Note: the PDK is modified. The flow below ran on IHP SG13G2 with a modified .lib file, in which the cells' delays, pin capacitances and power were randomly rescaled. The results are therefore not those of the original IHP SG13G2. The other PDK files (.lef, .gds, wire RC) are unchanged.

<file path="src/rtl/alu_writeback_unit.sv">
// -----------------------------------------------------------------------------
// alu_writeback_unit
//
// Consumer end of the ALU result interface. Captures one ALU result into a
// single-entry stage and retires it either as a register-file write (data
// ops) or as a branch resolution (PC redirect plus a fixed-length front-end
// flush). Also provides a forwarding view of the pending write.
//
// Ports:
//   clk, rst         clock, synchronous active-high reset
//   ex_valid/ready   ALU result handshake
//   ex_opcode/rd/branch/result   captured ALU outputs
//   rf_we/waddr/wdata, rf_ready  register-file write, held until rf_ready
//   fwd_valid/rd/data            pending-write forwarding path
//   pc_load/pc_target            one-cycle redirect on a taken branch
//   flush                        squash younger front-end instructions
//   illegal                      sticky, set when an unknown opcode retires
//
// Optional build macro WB_PERF_EN adds perf_retired / perf_taken counters.
// -----------------------------------------------------------------------------
module alu_writeback_unit #(
  parameter int DATA_W       = 32,
  parameter int ADDR_W       = 7,
  parameter int FLUSH_CYCLES = 2
) (
  input  logic              clk,
  input  logic              rst,
  input  logic              ex_valid,
  output logic              ex_ready,
  input  logic [4:0]        ex_opcode,
  input  logic [ADDR_W-1:0] ex_rd,
  input  logic [ADDR_W-1:0] ex_branch,
  input  logic [DATA_W-1:0] ex_result,
  output logic              rf_we,
  output logic [ADDR_W-1:0] rf_waddr,
  output logic [DATA_W-1:0] rf_wdata,
  input  logic              rf_ready,
  output logic              fwd_valid,
  output logic [ADDR_W-1:0] fwd_rd,
  output logic [DATA_W-1:0] fwd_data,
  output logic              pc_load,
  output logic [ADDR_W-1:0] pc_target,
  output logic              flush,
  output logic              illegal
`ifdef WB_PERF_EN
  ,
  output logic [31:0]       perf_retired,
  output logic [31:0]       perf_taken
`endif
);

  typedef enum logic {ST_RUN, ST_FLUSH} state_e;
  typedef enum logic [1:0] {K_NONE, K_WRITE, K_TAKEN} kind_e;

  state_e            state_q, state_d;
  logic [3:0]        cnt_q, cnt_d;
  logic              stg_valid_q, stg_valid_d;
  kind_e             stg_kind_q, stg_kind_d;
  logic              stg_ill_q, stg_ill_d;
  logic [ADDR_W-1:0] stg_rd_q, stg_rd_d;
  logic [DATA_W-1:0] stg_data_q, stg_data_d;
  logic [ADDR_W-1:0] stg_tgt_q, stg_tgt_d;
  logic              illegal_q, illegal_d;

  kind_e in_kind;
  logic  in_ill;
  logic  do_write, do_branch, retire, capture;

  // Branch outcome is resolved at capture so the stage only stores the class.
  always_comb begin
    in_kind = K_NONE;
    in_ill  = 1'b0;
    case (ex_opcode)
      5'd1, 5'd2, 5'd3, 5'd4,
      5'd5, 5'd6, 5'd9, 5'd10: in_kind = K_WRITE;
      5'd7:                    in_kind = K_TAKEN;
      5'd8:                    in_kind = ex_result[0] ? K_TAKEN : K_NONE;
      5'd0:                    in_kind = K_NONE;
      default:                 in_ill  = 1'b1;
    endcase
  end

  assign do_write  = stg_valid_q && (stg_kind_q == K_WRITE);
  assign do_branch = stg_valid_q && (stg_kind_q == K_TAKEN);
  assign retire    = stg_valid_q && ((stg_kind_q != K_WRITE) || rf_ready);
  // The redirect cycle already counts as the first flush cycle, so no
  // capture is allowed in it even though the FSM is still in RUN.
  assign ex_ready  = !rst && (state_q == ST_RUN) && !do_branch &&
                     (!stg_valid_q || retire);
  assign capture   = ex_valid && ex_ready;

  // FSM: state register
  always_ff @(posedge clk) begin
    if (rst) begin
      state_q <= ST_RUN;
      cnt_q   <= '0;
    end else begin
      state_q <= state_d;
      cnt_q   <= cnt_d;
    end
  end

  // FSM: next state. FLUSH covers the flush cycles after the redirect cycle.
  always_comb begin
    state_d = state_q;
    cnt_d   = cnt_q;
    case (state_q)
      ST_RUN: begin
        if (do_branch && (FLUSH_CYCLES > 1)) begin
          state_d = ST_FLUSH;
          cnt_d   = 4'(FLUSH_CYCLES - 1);
        end
      end
      ST_FLUSH: begin
        cnt_d = cnt_q - 4'd1;
        if (cnt_q <= 4'd1) begin
          state_d = ST_RUN;
          cnt_d   = '0;
        end
      end
      default: begin
        state_d = ST_RUN;
        cnt_d   = '0;
      end
    endcase
  end

  // FSM: outputs
  always_comb begin
    pc_load   = do_branch;
    pc_target = do_branch ? stg_tgt_q : '0;
    flush     = do_branch || (state_q == ST_FLUSH);
  end

  // Stage next-state
  always_comb begin
    stg_valid_d = stg_valid_q;
    stg_kind_d  = stg_kind_q;
    stg_ill_d   = stg_ill_q;
    stg_rd_d    = stg_rd_q;
    stg_data_d  = stg_data_q;
    stg_tgt_d   = stg_tgt_q;
    illegal_d   = illegal_q | (retire && stg_ill_q);
    if (retire) stg_valid_d = 1'b0;
    if (capture) begin
      stg_valid_d = 1'b1;
      stg_kind_d  = in_kind;
      stg_ill_d   = in_ill;
      stg_rd_d    = ex_rd;
      stg_data_d  = ex_result;
      stg_tgt_d   = ex_branch;
    end
  end

  always_ff @(posedge clk) begin
    if (rst) begin
      stg_valid_q <= 1'b0;
      stg_kind_q  <= K_NONE;
      stg_ill_q   <= 1'b0;
      stg_rd_q    <= '0;
      stg_data_q  <= '0;
      stg_tgt_q   <= '0;
      illegal_q   <= 1'b0;
    end else begin
      stg_valid_q <= stg_valid_d;
      stg_kind_q  <= stg_kind_d;
      stg_ill_q   <= stg_ill_d;
      stg_rd_q    <= stg_rd_d;
      stg_data_q  <= stg_data_d;
      stg_tgt_q   <= stg_tgt_d;
      illegal_q   <= illegal_d;
    end
  end

  always_comb begin
    rf_we     = do_write;
    rf_waddr  = do_write ? stg_rd_q   : '0;
    rf_wdata  = do_write ? stg_data_q : '0;
    fwd_valid = do_write;
    fwd_rd    = do_write ? stg_rd_q   : '0;
    fwd_data  = do_write ? stg_data_q : '0;
    illegal   = illegal_q;
  end

`ifdef WB_PERF_EN
  logic [31:0] perf_retired_q, perf_retired_d;
  logic [31:0] perf_taken_q, perf_taken_d;

  always_comb begin
    perf_retired_d = perf_retired_q + {31'd0, retire};
    perf_taken_d   = perf_taken_q + {31'd0, do_branch};
  end

  always_ff @(posedge clk) begin
    if (rst) begin
      perf_retired_q <= '0;
      perf_taken_q   <= '0;
    end else begin
      perf_retired_q <= perf_retired_d;
      perf_taken_q   <= perf_taken_d;
    end
  end

  assign perf_retired = perf_retired_q;
  assign perf_taken   = perf_taken_q;
`endif

endmodule
</file>
<file path="config.mk">
export PLATFORM = ihp-sg13g2
export DESIGN_NAME = alu_writeback_unit
export DESIGN_NICKNAME = d
export VERILOG_FILES = /design/src/rtl/alu_writeback_unit.sv
export SDC_FILE = /design/constraint.sdc
export NUM_CORES = 1
export LEC_CHECK = 0
export BUFFER_PORTS_ARGS = -buffer_cell sg13g2_buf_2
export CORE_UTILIZATION = 46
export CTS_BUF_LIST = sg13g2_buf_2
export CTS_CLUSTER_DIAMETER = 100
export DETAILED_ROUTE_END_ITERATION = 7
export LIB_FILES = /design/modified/sg13g2_stdcell_typ_1p20V_25C.lib
export PLACE_DENSITY_LB_ADDON = 0.2
export SETUP_SLACK_MARGIN = 0.2
export SLEW_MARGIN = 20
export SYNTH_ARGS = -nofsm -noshare
export SYNTH_HDL_FRONTEND = slang
export SYNTH_SLANG_ARGS = --single-unit
</file>
<file path="constraint.sdc">
create_clock -name clk -period 0.8 [get_ports clk]
set_input_delay 0.12 -clock clk [delete_from_list [all_inputs] [get_ports clk]]
set_output_delay 0.12 -clock clk [all_outputs]
set_load 0.02 [all_outputs]
</file>
<file path="ihp-sg13g2_excerpts/config.mk">
# From ihp-sg13g2/config.mk (excerpt)
# The design's config.mk overrides what is set with ?=.
export DONT_USE_CELLS += \
sg13g2_lgcp_1 \
sg13g2_sighold \
sg13g2_slgcp_1 \
sg13g2_dfrbp_2
export CORE_MARGIN ?= 17.5
export PLACE_DENSITY ?= 0.65
export MIN_ROUTING_LAYER    ?= Metal2
export MAX_ROUTING_LAYER    ?= Metal5
</file>
<file path="ihp-sg13g2_excerpts/tech.lef">
# From ihp-sg13g2/lef/sg13g2_tech.lef (excerpt)
LAYER Metal1
  TYPE ROUTING ;
  DIRECTION HORIZONTAL ;
  PITCH 0.42 ;
  WIDTH 0.16 ;
END Metal1
LAYER Metal2
  TYPE ROUTING ;
  DIRECTION VERTICAL ;
  PITCH 0.48 ;
  WIDTH 0.20 ;
END Metal2
LAYER Metal3
  TYPE ROUTING ;
  DIRECTION HORIZONTAL ;
  PITCH 0.42 ;
  WIDTH 0.20 ;
END Metal3
LAYER Metal4
  TYPE ROUTING ;
  DIRECTION VERTICAL ;
  PITCH 0.48 ;
  WIDTH 0.20 ;
END Metal4
LAYER Metal5
  TYPE ROUTING ;
  DIRECTION HORIZONTAL ;
  PITCH 0.42 ;
  WIDTH 0.20 ;
END Metal5
# From ihp-sg13g2/lef/sg13g2_stdcell.lef (excerpt)
SITE CoreSite
  CLASS CORE ;
  SIZE 0.48 BY 3.78 ;
END CoreSite
</file>
<file path="ihp-sg13g2_excerpts/setRC.tcl">
# From ihp-sg13g2/setRC.tcl (excerpt)
# kohm/um and pF/um, for estimates until the routed wires are extracted.
set_layer_rc -layer Metal2 -resistance 2.53519E-03 -capacitance 1.69121E-04
set_layer_rc -layer Metal3 -resistance 1.54329E-03 -capacitance 1.82832E-04
set_layer_rc -layer Metal4 -resistance 6.31424E-04 -capacitance 1.66454E-04
set_layer_rc -layer Metal5 -resistance 6.84051E-04 -capacitance 8.57431E-05
set_wire_rc -signal -resistance 2.07259E-03 -capacitance 1.73072E-04
set_wire_rc -clock -resistance 2.48603E-03 -capacitance 1.44812E-04
</file>
<file path="ihp-sg13g2_excerpts/modified/cells.lib">
/* modified .lib: these are not the original PDK's values */
/* Excerpt of the modified library that the flow read. It holds, for a selection of cell families,
   the type with the most instances after synthesis of the first run. It also covers part of the
   worst setup path after synthesis of the first run. Some of that path's arcs have their delay
   table, with only the index points near the path's slews and loads. The other tables are samples,
   cut to their first index points. Other cells, attributes and tables are omitted. */
/* /design/modified/sg13g2_stdcell_typ_1p20V_25C.lib (modified) */
library (sg13g2_stdcell_typ_1p20V_25C) {
  delay_model : table_lookup;
  capacitive_load_unit (1,pf);
  leakage_power_unit : "1pW";
  time_unit : "1ns";
  voltage_unit : "1V";
  nom_voltage : 1.2;
  power_lut_template (POWER_7x7ds1) {
    variable_1 : input_transition_time;
    variable_2 : total_output_net_capacitance;
  }
  lu_table_template (TIMING_DELAY_7x7ds1) {
    variable_1 : input_net_transition;
    variable_2 : total_output_net_capacitance;
  }
  power_lut_template (passive_POWER_7x1ds1) {
    variable_1 : input_transition_time;
  }
  cell (sg13g2_a21oi_2) {
    area : 14.5152;
    cell_leakage_power : 192.315;
    pin (Y) {
      direction : "output";
      function : "!((A1*A2)+B1)";
      timing () {
        related_pin : "A1";
        timing_sense : negative_unate;
        timing_type : combinational;
        cell_rise (TIMING_DELAY_7x7ds1) {
          index_1 ("0.0186, 0.0966");
          index_2 ("0.001, 0.0468, 0.078");
          values ( \
            "0.0307362, 0.128534, 0.193681", \
            "0.0484545, 0.151843, 0.217321" \
          );
        }
      }
    }
    pin (A1) {
      direction : "input";
      capacitance : 0.0072663;
    }
    pin (A2) {
      direction : "input";
      capacitance : 0.00760035;
    }
    pin (B1) {
      direction : "input";
      capacitance : 0.00705014;
    }
  }
  cell (sg13g2_and2_1) {
    area : 9.072;
    cell_leakage_power : 115.592;
    pin (X) {
      direction : "output";
      function : "(A*B)";
      timing () {
        related_pin : "B";
        timing_sense : positive_unate;
        timing_type : combinational;
        cell_rise (TIMING_DELAY_7x7ds1) {
          index_1 ("0.0186, 0.0966, 0.174");
          index_2 ("0.001, 0.0234");
          values ( \
            "0.0751163, 0.148089", \
            "0.107889, 0.181699", \
            "0.130232, 0.205311" \
          );
        }
      }
      internal_power () {
        related_pin : "B";
        rise_power (POWER_7x7ds1) {
          index_1 ("0.0186, 0.0966, 0.174");
          index_2 ("0.001, 0.0234");
          values ( \
            "0.00540347, 0.00568177", \
            "0.00523299, 0.00548213", \
            "0.00520194, 0.00540961" \
          );
        }
      }
    }
    pin (A) {
      direction : "input";
      capacitance : 0.00343246;
    }
    pin (B) {
      direction : "input";
      capacitance : 0.00342376;
    }
  }
  cell (sg13g2_buf_1) {
    area : 7.2576;
    cell_leakage_power : 70.6029;
    pin (X) {
      direction : "output";
      function : "A";
      timing () {
        related_pin : "A";
        timing_sense : positive_unate;
        timing_type : combinational;
        cell_rise (TIMING_DELAY_7x7ds1) {
          index_1 ("0.0186, 0.0966, 0.174, 0.3294");
          index_2 ("0.001, 0.0234");
          values ( \
            "0.0462218, 0.107243", \
            "0.0771661, 0.138782", \
            "0.0965228, 0.158824", \
            "0.123604, 0.188515" \
          );
        }
      }
    }
    pin (A) {
      direction : "input";
      capacitance : 0.00251236;
    }
  }
  cell (sg13g2_buf_2) {
    area : 9.072;
    pin (X) {
      direction : "output";
      function : "A";
      timing () {
        related_pin : "A";
        timing_sense : positive_unate;
        timing_type : combinational;
        cell_rise (TIMING_DELAY_7x7ds1) {
          index_1 ("0.0186, 0.0966");
          index_2 ("0.001, 0.0468, 0.078");
          values ( \
            "0.0521435, 0.117368, 0.158069", \
            "0.0869628, 0.153192, 0.193849" \
          );
        }
      }
    }
    pin (A) {
      direction : "input";
      capacitance : 0.00290738;
    }
  }
  cell (sg13g2_dfrbpq_1) {
    area : 48.9888;
    cell_leakage_power : 306.31;
    pin (Q) {
      direction : "output";
      function : "IQ";
      timing () {
        related_pin : "CLK";
        timing_sense : non_unate;
        timing_type : rising_edge;
        cell_rise (TIMING_DELAY_7x7ds1) {
          index_1 ("0.0186, 0.0966, 0.174");
          index_2 ("0.001, 0.0234");
          values ( \
            "0.106292, 0.150658", \
            "0.13184, 0.176597", \
            "0.149295, 0.19397" \
          );
        }
      }
    }
    pin (CLK) {
      direction : "input";
      capacitance : 0.00407143;
      internal_power () {
        rise_power (passive_POWER_7x1ds1) {
          index_1 ("0.0186, 0.0966, 0.174");
          values ( \
            "0.00883744, 0.0085284, 0.00854952" \
          );
        }
      }
    }
    pin (D) {
      direction : "input";
      capacitance : 0.00208684;
    }
    pin (RESET_B) {
      direction : "input";
      capacitance : 0.00747739;
    }
    ff (IQ,IQN) {
      clear : "RESET_B'";
      clocked_on : "CLK";
      next_state : "D";
    }
  }
  cell (sg13g2_inv_1) {
    area : 5.4432;
    cell_leakage_power : 78.754;
    pin (Y) {
      direction : "output";
      function : "!(A)";
      timing () {
        related_pin : "A";
        timing_sense : negative_unate;
        timing_type : combinational;
        cell_rise (TIMING_DELAY_7x7ds1) {
          index_1 ("0.0186, 0.0966");
          index_2 ("0.001, 0.0234");
          values ( \
            "0.0183026, 0.0755582", \
            "0.0354517, 0.113367" \
          );
        }
      }
    }
    pin (A) {
      direction : "input";
      capacitance : 0.00381371;
    }
  }
  cell (sg13g2_nand2b_1) {
    area : 9.072;
    cell_leakage_power : 91.3188;
    pin (Y) {
      direction : "output";
      function : "!(!A_N*B)";
      timing () {
        related_pin : "A_N";
        timing_sense : positive_unate;
        timing_type : combinational;
        cell_rise (TIMING_DELAY_7x7ds1) {
          index_1 ("0.0186, 0.0966");
          index_2 ("0.001, 0.0234, 0.039");
          values ( \
            "0.0432346, 0.0975773, 0.1337", \
            "0.0709161, 0.125733, 0.16201" \
          );
        }
      }
      internal_power () {
        related_pin : "B";
        rise_power (POWER_7x7ds1) {
          index_1 ("0.0186, 0.0966");
          index_2 ("0.001, 0.0234");
          values ( \
            "0.00160929, 0.0017299", \
            "0.00149534, 0.001626" \
          );
        }
      }
    }
    pin (A_N) {
      direction : "input";
      capacitance : 0.00233187;
    }
    pin (B) {
      direction : "input";
      capacitance : 0.00314638;
    }
  }
  cell (sg13g2_nor2b_2) {
    area : 12.7008;
    pin (Y) {
      direction : "output";
      function : "!(A+!B_N)";
      timing () {
        related_pin : "B_N";
        timing_sense : positive_unate;
        timing_type : combinational;
        cell_rise (TIMING_DELAY_7x7ds1) {
          index_1 ("0.0186, 0.0966");
          index_2 ("0.001, 0.0468");
          values ( \
            "0.0526334, 0.143368", \
            "0.0781113, 0.168925" \
          );
        }
      }
    }
    pin (A) {
      direction : "input";
      capacitance : 0.00811046;
    }
    pin (B_N) {
      direction : "input";
      capacitance : 0.00383307;
    }
  }
  cell (sg13g2_nor3_1) {
    area : 9.072;
    cell_leakage_power : 96.0349;
    pin (Y) {
      direction : "output";
      function : "!(A+B+C)";
    }
    pin (A) {
      direction : "input";
      capacitance : 0.0043057;
    }
    pin (B) {
      direction : "input";
      capacitance : 0.00432183;
    }
    pin (C) {
      direction : "input";
      capacitance : 0.00414523;
    }
  }
  cell (sg13g2_o21ai_1) {
    area : 9.072;
    cell_leakage_power : 98.7792;
    pin (Y) {
      direction : "output";
      function : "!((A1+A2)*B1)";
      timing () {
        related_pin : "A1";
        timing_sense : negative_unate;
        timing_type : combinational;
        cell_rise (TIMING_DELAY_7x7ds1) {
          index_1 ("0.0186, 0.0966, 0.174");
          index_2 ("0.001, 0.0234");
          values ( \
            "0.05481, 0.183374", \
            "0.0781856, 0.209946", \
            "0.0933849, 0.232687" \
          );
        }
      }
    }
    pin (A1) {
      direction : "input";
      capacitance : 0.00492246;
    }
    pin (A2) {
      direction : "input";
      capacitance : 0.00487728;
    }
    pin (B1) {
      direction : "input";
      capacitance : 0.00468606;
    }
  }
  cell (sg13g2_or2_1) {
    area : 9.072;
    cell_leakage_power : 143.619;
    pin (X) {
      direction : "output";
      function : "(A+B)";
      timing () {
        related_pin : "A";
        timing_sense : positive_unate;
        timing_type : combinational;
        cell_rise (TIMING_DELAY_7x7ds1) {
          index_1 ("0.0186, 0.0966, 0.174");
          index_2 ("0.001, 0.0234");
          values ( \
            "0.0580577, 0.126011", \
            "0.0963363, 0.164829", \
            "0.121022, 0.19041" \
          );
        }
      }
    }
    pin (A) {
      direction : "input";
      capacitance : 0.00293781;
    }
    pin (B) {
      direction : "input";
      capacitance : 0.00273357;
    }
  }
  cell (sg13g2_tiehi) {
    area : 7.2576;
    cell_leakage_power : 34.8397;
    pin (L_HI) {
      direction : "output";
      function : "1";
    }
  }
}
</file>
(results with the modified .lib)
## Use of the excerpt's cells after synthesis of the first run

Instances and area:

| cell type | count | total area (um^2) |
|---|---|---|
| dfrbpq_1 | 56 | 2743.4 |
| and2_1 | 51 | 462.7 |
| nand2b_1 | 50 | 453.6 |
| buf_1 | 47 | 341.1 |
| a21oi_2 | 30 | 435.5 |
| o21ai_1 | 7 | 63.5 |
| inv_1 | 7 | 38.1 |
| buf_2 | 5 | 45.4 |
| nor3_1 | 4 | 36.3 |
| nor2b_2 | 2 | 25.4 |
| or2_1 | 2 | 18.1 |
| tiehi | 1 | 7.3 |
| types not in the excerpt (15) | 101 | 1173.9 |
| total | 363 | 5844.2 |

## Cell delays on the worst setup path before layout of the first run

No wires, ideal clock.

- Kind: register to output
- Launch clock arrival: 0.0000 ns

Arcs:

| cell type | arc | edges | slew at the input (ns) | load (pF) | arc delay (ns) |
|---|---|---|---|---|---|
| dfrbpq_1 | CLK -> Q | rise -> rise | 0.0000 | 0.0155 | 0.1289 |
| nor2b_2 | B_N -> Y | rise -> rise | 0.0495 | 0.0135 | 0.0874 |
| and2_1 | B -> X | rise -> rise | 0.0514 | 0.0025 | 0.0940 |
| buf_1 | A -> X | rise -> rise | 0.0271 | 0.0118 | 0.0791 |
| buf_2 | A -> X | rise -> rise | 0.0539 | 0.0540 | 0.1430 |
| and2_1 | B -> X | rise -> rise | 0.1105 | 0.0225 | 0.1831 |
| buf_1 | A -> X | rise -> rise | 0.1086 | 0.0200 | 0.1325 |

- Arrival time: 0.8480 ns
- Data required time: 0.6800 ns
- Slack: -0.1680 ns

(results with the modified .lib)
==> key figures, run 1 <==
Run status
  – Status: finished with violations
  – Violated checks: setup timing

STA
  – Final worst-path cycle share: 1.49
  – Endpoints failing hold: 0
  – Slew headroom: 0.893
  – Max Transition Viols Final: 0
  – Final WS setup: -390 ps
  – Worst slew pin tran: around 270 ps
  – Pins over their fanout limit: 0
  – RSZ-0062 raised after global routing: true
  – Worst Skew: 9.60 ps
  – Final min period: around 1200 ps
  – Endpoints failing setup: ~150
  – Maximum clock frequency: 840 MHz

Die
  – Core ar.: roughly 12000 um^2
  – Initial Util: 0.475
  – Row count: 29
  – IO Count: approximately 150
  – Die Height: around 150 um
  – Tapcells: 0
  – Die X: approximately 150 um
  – DIE AREA: 21800 um^2

Setup path
  – Crit Path Class: reg -> out
  – Worst EP required: ~680 ps
  – Crit path max fanout: 8
  – Critical path capture point type: primary output
  – Worst setup SP type: flop
  – Arrival @ worst endpoint: roughly 1100 ps

Global route
  – Number of global-route vias before repair: between 3000 and 4000
  – Initial antenna violation count: 0
  – Global-route wire length before repair: 23100 um
  – GRT Overall Usage: 0.0950
  – Largest net degree at the start of global routing: 9
  – Gr ovfl total: 0

Final layout
  – Fillers: ~380
  – Area of the multi-input gates: around 2500 um^2
  – Share of cells above drive strength 1: 0.531
  – Non-Filler Instances: around 630
  – FF+latch area: between 2000 and 3000 um^2
  – Antenna fix cells: 0
  – Commonest cells after routing, fill and taps aside: buf_8 (110), buf_2 (87), tiehi (56)
  – Design area: 10500 um^2
  – Area growth from synthesis to layout: 79.0%
  – Number of nets in the layout: roughly 700
  – Most common cell after layout, fill and taps aside: buf_8

Logic synthesis
  – Compound-Gate Fraction of Synth Area: 0.131
  – Main combinational cell family by area after synthesis: simple AND/OR/NAND/NOR gates
  – Unique masters post-synth: 27
  – Area of the mapped netlist: slightly below 6000 um^2
  – Dominant synthesized flop cell: dfrbpq_1
  – Mean Syn Cell Area: between 15 and 20 um^2
  – Synthesized flop and latch total: 56
  – Synth warn: 1
  – Register area share after synthesis: 0.469
  – Simple-gate share of the synthesized area: 0.273
  – Post-synthesis cell count: roughly 360
  – Mux contribution to synthesized area: 0
  – Post-synthesis xor/xnor area fraction: 0

Detailed routing
  – Drt total wl: 16200 um
  – Routed wire length per instance: ~26 um
  – Drt pass-1 iters: 4
  – Final ANT Viol Nets: 0
  – Residual DRC: 0
  – Vias: roughly 3200
  – Drt via density: ~5.1
  – Initial drt markers: ~190

Placed design
  – Dpl cell area: ~7600 um^2
  – Post-detail-place hpwl: 9920 um
  – Placed cells: around 550
  – RD Place Congestion: 0.518
  – # port buffers: around 150

Clocking
  – CTS tree: done
  – CTS sink cnt: between 50 and 60
  – Clock root buffer: buf_2
  – Worst-Skew Late Latency: around 270 ps
  – Num CTS Buffers: 9
  – Htree depth: 3
  – Worst-path clk slew: roughly 90 ps
  – Max clock buf depth: 2

Power and ir drop
  – Pwr Total: slightly below 5 mW
  – Worst vdd ir: approximately 22 mV
  – P_leak: approximately 180 nW
  – Power Density: approximately 470 nW/um^2

Worst hold path
  – Worst min path class: in -> reg

Flow run
  – Max Cap Violations: 0
-- cells by family after synthesis --
| family | count (synthesis) |
|---|---|
| buffers and inverters | 70 |
| flip-flops | 56 |
| AO/OA/AOI/OAI | 64 |
| other | 1 |
| AND/OR/NAND/NOR | 172 |
-- critical path: stages, from the launching register on --
cell and delay, ps:
dfrbpq_2 150, buf_2 70, buf_8 70, nor2b_2 40, buf_2 80, nand2_2 60, inv_2 50, buf_8 80
and2_2 120, buf_8 80
-- sequential cells by signal (all words and copies together), names as in the netlist --
name,count
stg_data_q,32
stg_valid_q,1
stg_kind_q,2
stg_ill_q,1
state_q,1
illegal,1
stg_rd_q,7
cnt_q,4
stg_tgt_q,7
-- through the flow --
step           TNS, ps  hold slack, ps  worst slack, ps   util
2_1_floorplan    -1030             196            -26.7      -
3_3_place_gp     -4760             204            -75.7  0.621
3_5_place_dp     -6540             207             -104  0.621
4_1_cts         -35870          0.0676             -358  0.807
5_1_grt         -47960            26.9             -480  0.850
6_report        -38490            51.1             -390  0.850
-- layout make-up --
| class | instances | share of cell area |
|---|---|---|
| Tie cell | 56 | 0.0388 |
| Clock buffer | 15 | 0.0130 |
| Timing Repair Buffer | 263 | 0.442 |
| Sequential cell | 56 | 0.263 |
| Inverter | 7 | 0.00382 |
| Multi-Input combinational cell | 236 | 0.240 |
-- final timing paths --
path / from / endpoint / slack [ps] / cells past startpoint
min reg2reg: stg_rd_q[1] / stg_rd_q[1] / 230 / 2
min: ex_opcode[4] / stg_ill_q / 50 / 3
max reg2reg: stg_kind_q[0] / cnt_q[3] / -380 / 15
max: stg_kind_q[0] / pc_target[5] / -390 / 9
-- synth_stat cells (5+ instances only) --
library cell | n | area share
a21oi_2 | 30 | 0.075
nand2b_1 | 50 | 0.078
and2_1 | 51 | 0.079
nand2_1 | 20 | 0.025
nand2_2 | 30 | 0.056
buf_1 | 47 | 0.058
o21ai_1 | 7 | 0.011
inv_1 | 7 | 0.0065
a21oi_1 | 23 | 0.036
dfrbpq_1 | 56 | 0.47
buf_2 | 5 | 0.0078
-- repair_timing --
item / in CTS / in global routing
hold buffers: 46 / 2
hold endpoints to repair: 46 / 2
endpoints found under the setup margin: 146 / 147
gates cloned: 0 / 0
setup buffers: 15 / 6
gates resized for setup: 104 / 48
pin swaps: 9 / 9
-- power breakdown --
part / switching [mW] / internal, mW
sequential: 0.0547 / 3.11
combinational: 0.389 / 0.376
clock: 0.766 / 0.244
total: 1.21 / 3.73
-- layer usage --
| metal | global-route usage | vias to the layer above | routed length, um |
|---|---|---|---|
| Metal1 | - | 1655 | - |
| Metal2 | 0.279 | 1488 | 10100 |
| Metal3 | 0.119 | 86 | 5640 |
| Metal4 | 0.00190 | 0 | 467 |
| Metal5 | 0 | - | 0 |
Note: power is estimated with default switching activity, not from simulation.
==> run 2: changes to the inputs <==
--- a/config.mk
+++ b/config.mk
@@ -5,8 +5,9 @@
 export SDC_FILE = /design/constraint.sdc
 export NUM_CORES = 1
 export LEC_CHECK = 0
+export ABC_AREA = 1
 export BUFFER_PORTS_ARGS = -buffer_cell sg13g2_buf_2
-export CORE_UTILIZATION = 46
+export CORE_UTILIZATION = 45
 export CTS_BUF_LIST = sg13g2_buf_2
 export CTS_CLUSTER_DIAMETER = 100
 export DETAILED_ROUTE_END_ITERATION = 7
(results with the modified .lib)
==> run 2 against run 1 <==
Wire length fell by 0.65%. Setup slack improved by 24 ps. Clock skew rose by 3.4 ps. Register-to-register slack barely moved. Core utilization fell by 2.5 points. Sequential power rose by 3%. The run still ends with setup timing unresolved. Via count rose by 3.5%. Non-clock buffer count rose by 7. Synthesized cell count rose by 4.1%. Synthesized area fell by 8.6%. Highest routed layer unchanged. Sequential cell count did not move.
==> key figures, run 2 <==
Run status
  – Status: finished with violations
  – Violated checks: setup timing

Clocking
  – Worst-Skew Late Latency: 280 ps (about the same)
  – CTS tree: done
  – Worst-path clk slew: 100 ps (about the same)
  – CTS sink cnt: 56 (unchanged)
  – Num CTS Buffers: 9 (unchanged)
  – Htree depth: 3 (unchanged)
  – Max clock buf depth: 2 (unchanged)
  – Clock root buffer: buf_2

STA
  – Worst Skew: 13.0 ps (+3.42 ps)
  – Pins over their fanout limit: 0 (unchanged)
  – Slew headroom: 0.937 (+0.0436)
  – Maximum clock frequency: 857 MHz (+2.1%)
  – Endpoints failing setup: 140 (-3.4%)
  – Final WS setup: -366 ps (+24.0 ps)
  – Endpoints failing hold: 0 (unchanged)
  – Final min period: 1170 ps (-24.0 ps)
  – Final worst-path cycle share: 1.46 (-0.0300)
  – Worst slew pin tran: 158 ps (-109 ps)
  – RSZ-0062 raised after global routing: true
  – Max Transition Viols Final: 0 (unchanged)

Final layout
  – Number of nets in the layout: 707 (+3.4%)
  – Area growth from synthesis to layout: 77.2%
  – Fillers: 399 (+6.4%)
  – Util after Layout: 0.825 (-0.0248)
  – Antenna fix cells: 0 (unchanged)
  – Max reg flops: 32 (unchanged)
  – Regs by FF count: stg_data_q (32), stg_rd_q (7), stg_tgt_q (7)
  – Commonest cells after routing, fill and taps aside: buf_2 (140), nand2_1 (72), buf_8 (57)
  – Share of cells above drive strength 1: 0.460 (-0.0704)
  – Register with the most flip-flops: stg_data_q
  – Most common cell after layout, fill and taps aside: buf_2

Setup path
  – Arrival @ worst endpoint: 1360 ps (+290 ps)
  – Crit Path Class: reg -> reg
  – Crit path max fanout: 5 (-3)
  – Worst setup SP type: flop
  – Critical path capture point type: flop
  – Worst EP required: 990 ps (+310 ps)

Placed design
  – Post-detail-place hpwl: 10700 um (+7.4%)
  – # port buffers: 145 (unchanged)
  – RD Place Congestion: 0.544 (+5.0%)

Logic synthesis
  – Register area share after synthesis: 0.513 (+0.0440)
  – Area of the mapped netlist: 5340 um^2 (-8.6%)
  – Unique masters post-synth: 19 (-30%)
  – Post-synthesis cell count: 378 (+4.1%)
  – Synth warn: 1 (unchanged)
  – Dominant synthesized flop cell: dfrbpq_1
  – Synthesized flop and latch total: 56 (unchanged)
  – Mean Syn Cell Area: 14.1 um^2 (-12%)
  – Post-synth top cells: nand2_1 (104), dfrbpq_1 (56), nand3_1 (52)
  – Synth top area share: 0.513 (+0.0440)
  – Count leader, synth: nand2_1
  – Dominant cell type by area after synthesis: dfrbpq_1
  – Cells taking the most area after synthesis: dfrbpq_1 (51%), nand2_1 (14%), nand3_1 (8.8%)

Die
  – IO Count: 146 (unchanged)
  – Tapcells: 0 (unchanged)
  – Core ar.: 11500 um^2 (-6.7%)
  – DIE AREA: 20700 um^2 (-5.0%)
  – Die Height: 144 um (-2.5%)
  – Initial Util: 0.465 (-0.00926)
  – Row count: 28 (-3.4%)
  – Die X: 144 um (-2.5%)

Global route
  – Largest net degree at the start of global routing: 9 (unchanged)
  – Gr ovfl total: 0 (unchanged)
  – Initial antenna violation count: 0 (unchanged)
  – Number of global-route vias before repair: 3259 (+1.5%)
  – GRT Overall Usage: 0.0970 (+0.00202)
  – Global-route wire length before repair: 22500 um (-3.0%)

Worst hold path
  – Worst min path class: in -> reg

Detailed routing
  – Vias: 3343 (+3.5%)
  – Drt pass-1 iters: 4 (unchanged)
  – Drt via density: 5.10 (about the same)
  – Initial drt markers: 241 (+28%)
  – Residual DRC: 0 (unchanged)
  – Drt total wl: 16100 um (-0.65%)
  – Final ANT Viol Nets: 0 (unchanged)
  – Routed wire length per instance: 24.5 um (-4.1%)

Power and ir drop
  – Worst vdd ir: 5.84 mV (-74%)
  – Pwr Total: 5.07 mW (+2.8%)
  – P_leak: 155 nW (-13%)
  – Power Density: 536 nW/um^2 (+14%)

Flow run
  – Max Cap Violations: 0 (unchanged)
-- run 2: changes by cell type after synthesis, sizes merged, moves of 47 or more --
cell,before,now
a21oi,53,3
nand2b,51,2
nor2b,4,51
nand3,4,52
nand2,50,104
and2,51,0
-- run 2: cell families (layout without fill, tap and decap cells) --
family          Yosys count  count (layout)  share of synthesized area
buf+inv                  77             300                      0.109
compound gates            7               7                     0.0132
other cells               1              56                    0.00136
simple gates            237             237                      0.363
flops                    56              56                      0.513
-- run 2: per-layer routing --
layer   vias up  track usage  wire (um)
Metal5        -            0          0
Metal4        0            0        652
Metal3      121        0.133       5860
Metal2     1532        0.271       9560
Metal1     1690            -          -
-- run 2: final timing paths --
kind,startpoint,end,slack (ps),cells past startpoint
worst max-delay path,stg_kind_q[1],stg_kind_q[0],-370,15
worst max register to register,stg_kind_q[1],stg_kind_q[0],-370,15
worst min-delay path,rst,state_q,100,3
worst min register to register,cnt_q[3],cnt_q[3],220,2
-- run 2: cell type report --
cell class                      count  area, um^2  area share
Clock buffer                       15         136      0.0144
Inverter                           15        88.9     0.00939
Multi-Input combinational cell    244        2330       0.246
Sequential cell                    56        2750       0.290
Tie cell                           56         406      0.0429
Timing Repair Buffer              270        3760       0.397
-- run 2: critical path, cell delays in order (launching register included) --
cell	delay [ps]
dfrbpq_2	150
buf_2	70
buf_8	70
nand2_2	30
nor2b_2	40
buf_8	70
nor2_2	70
nand2_2	50
buf_1	70
buf_2	70
nor3_2	60
buf_2	90
buf_8	80
buf_1	70
nor2_1	30
nor3_1	80
-- run 2: repair_timing --
action                                  CTS  global route
hold endpoints to repair                 44             2
endpoints found under the setup margin  144           146
hold buffers                             44             2
gates resized for setup                  68            44
pin swaps                                 5             4
setup buffers                            15            11
-- run 2: power by group --
part,switching (mW),internal (mW)
Combinational,0.423,0.401
Sequential,0.0781,3.16
Clock,0.765,0.244
Total,1.27,3.81
-- run 2: per-stage QoR --
stage                     hold WS, ps  worst slack (ps)  instance area (um^2)  instances  setup TNS (ps)
final                            95.9              -366                  9470        656          -43860
after global routing             64.6              -438                  9470        656          -53970
after CTS                       0.694              -300                  9040        643          -31510
after detailed placement          199              -174                  7380        569           -3370
after global placement            197             -26.6                  7370        568            -179
after floorplan                   187              14.8                  6160        433               0
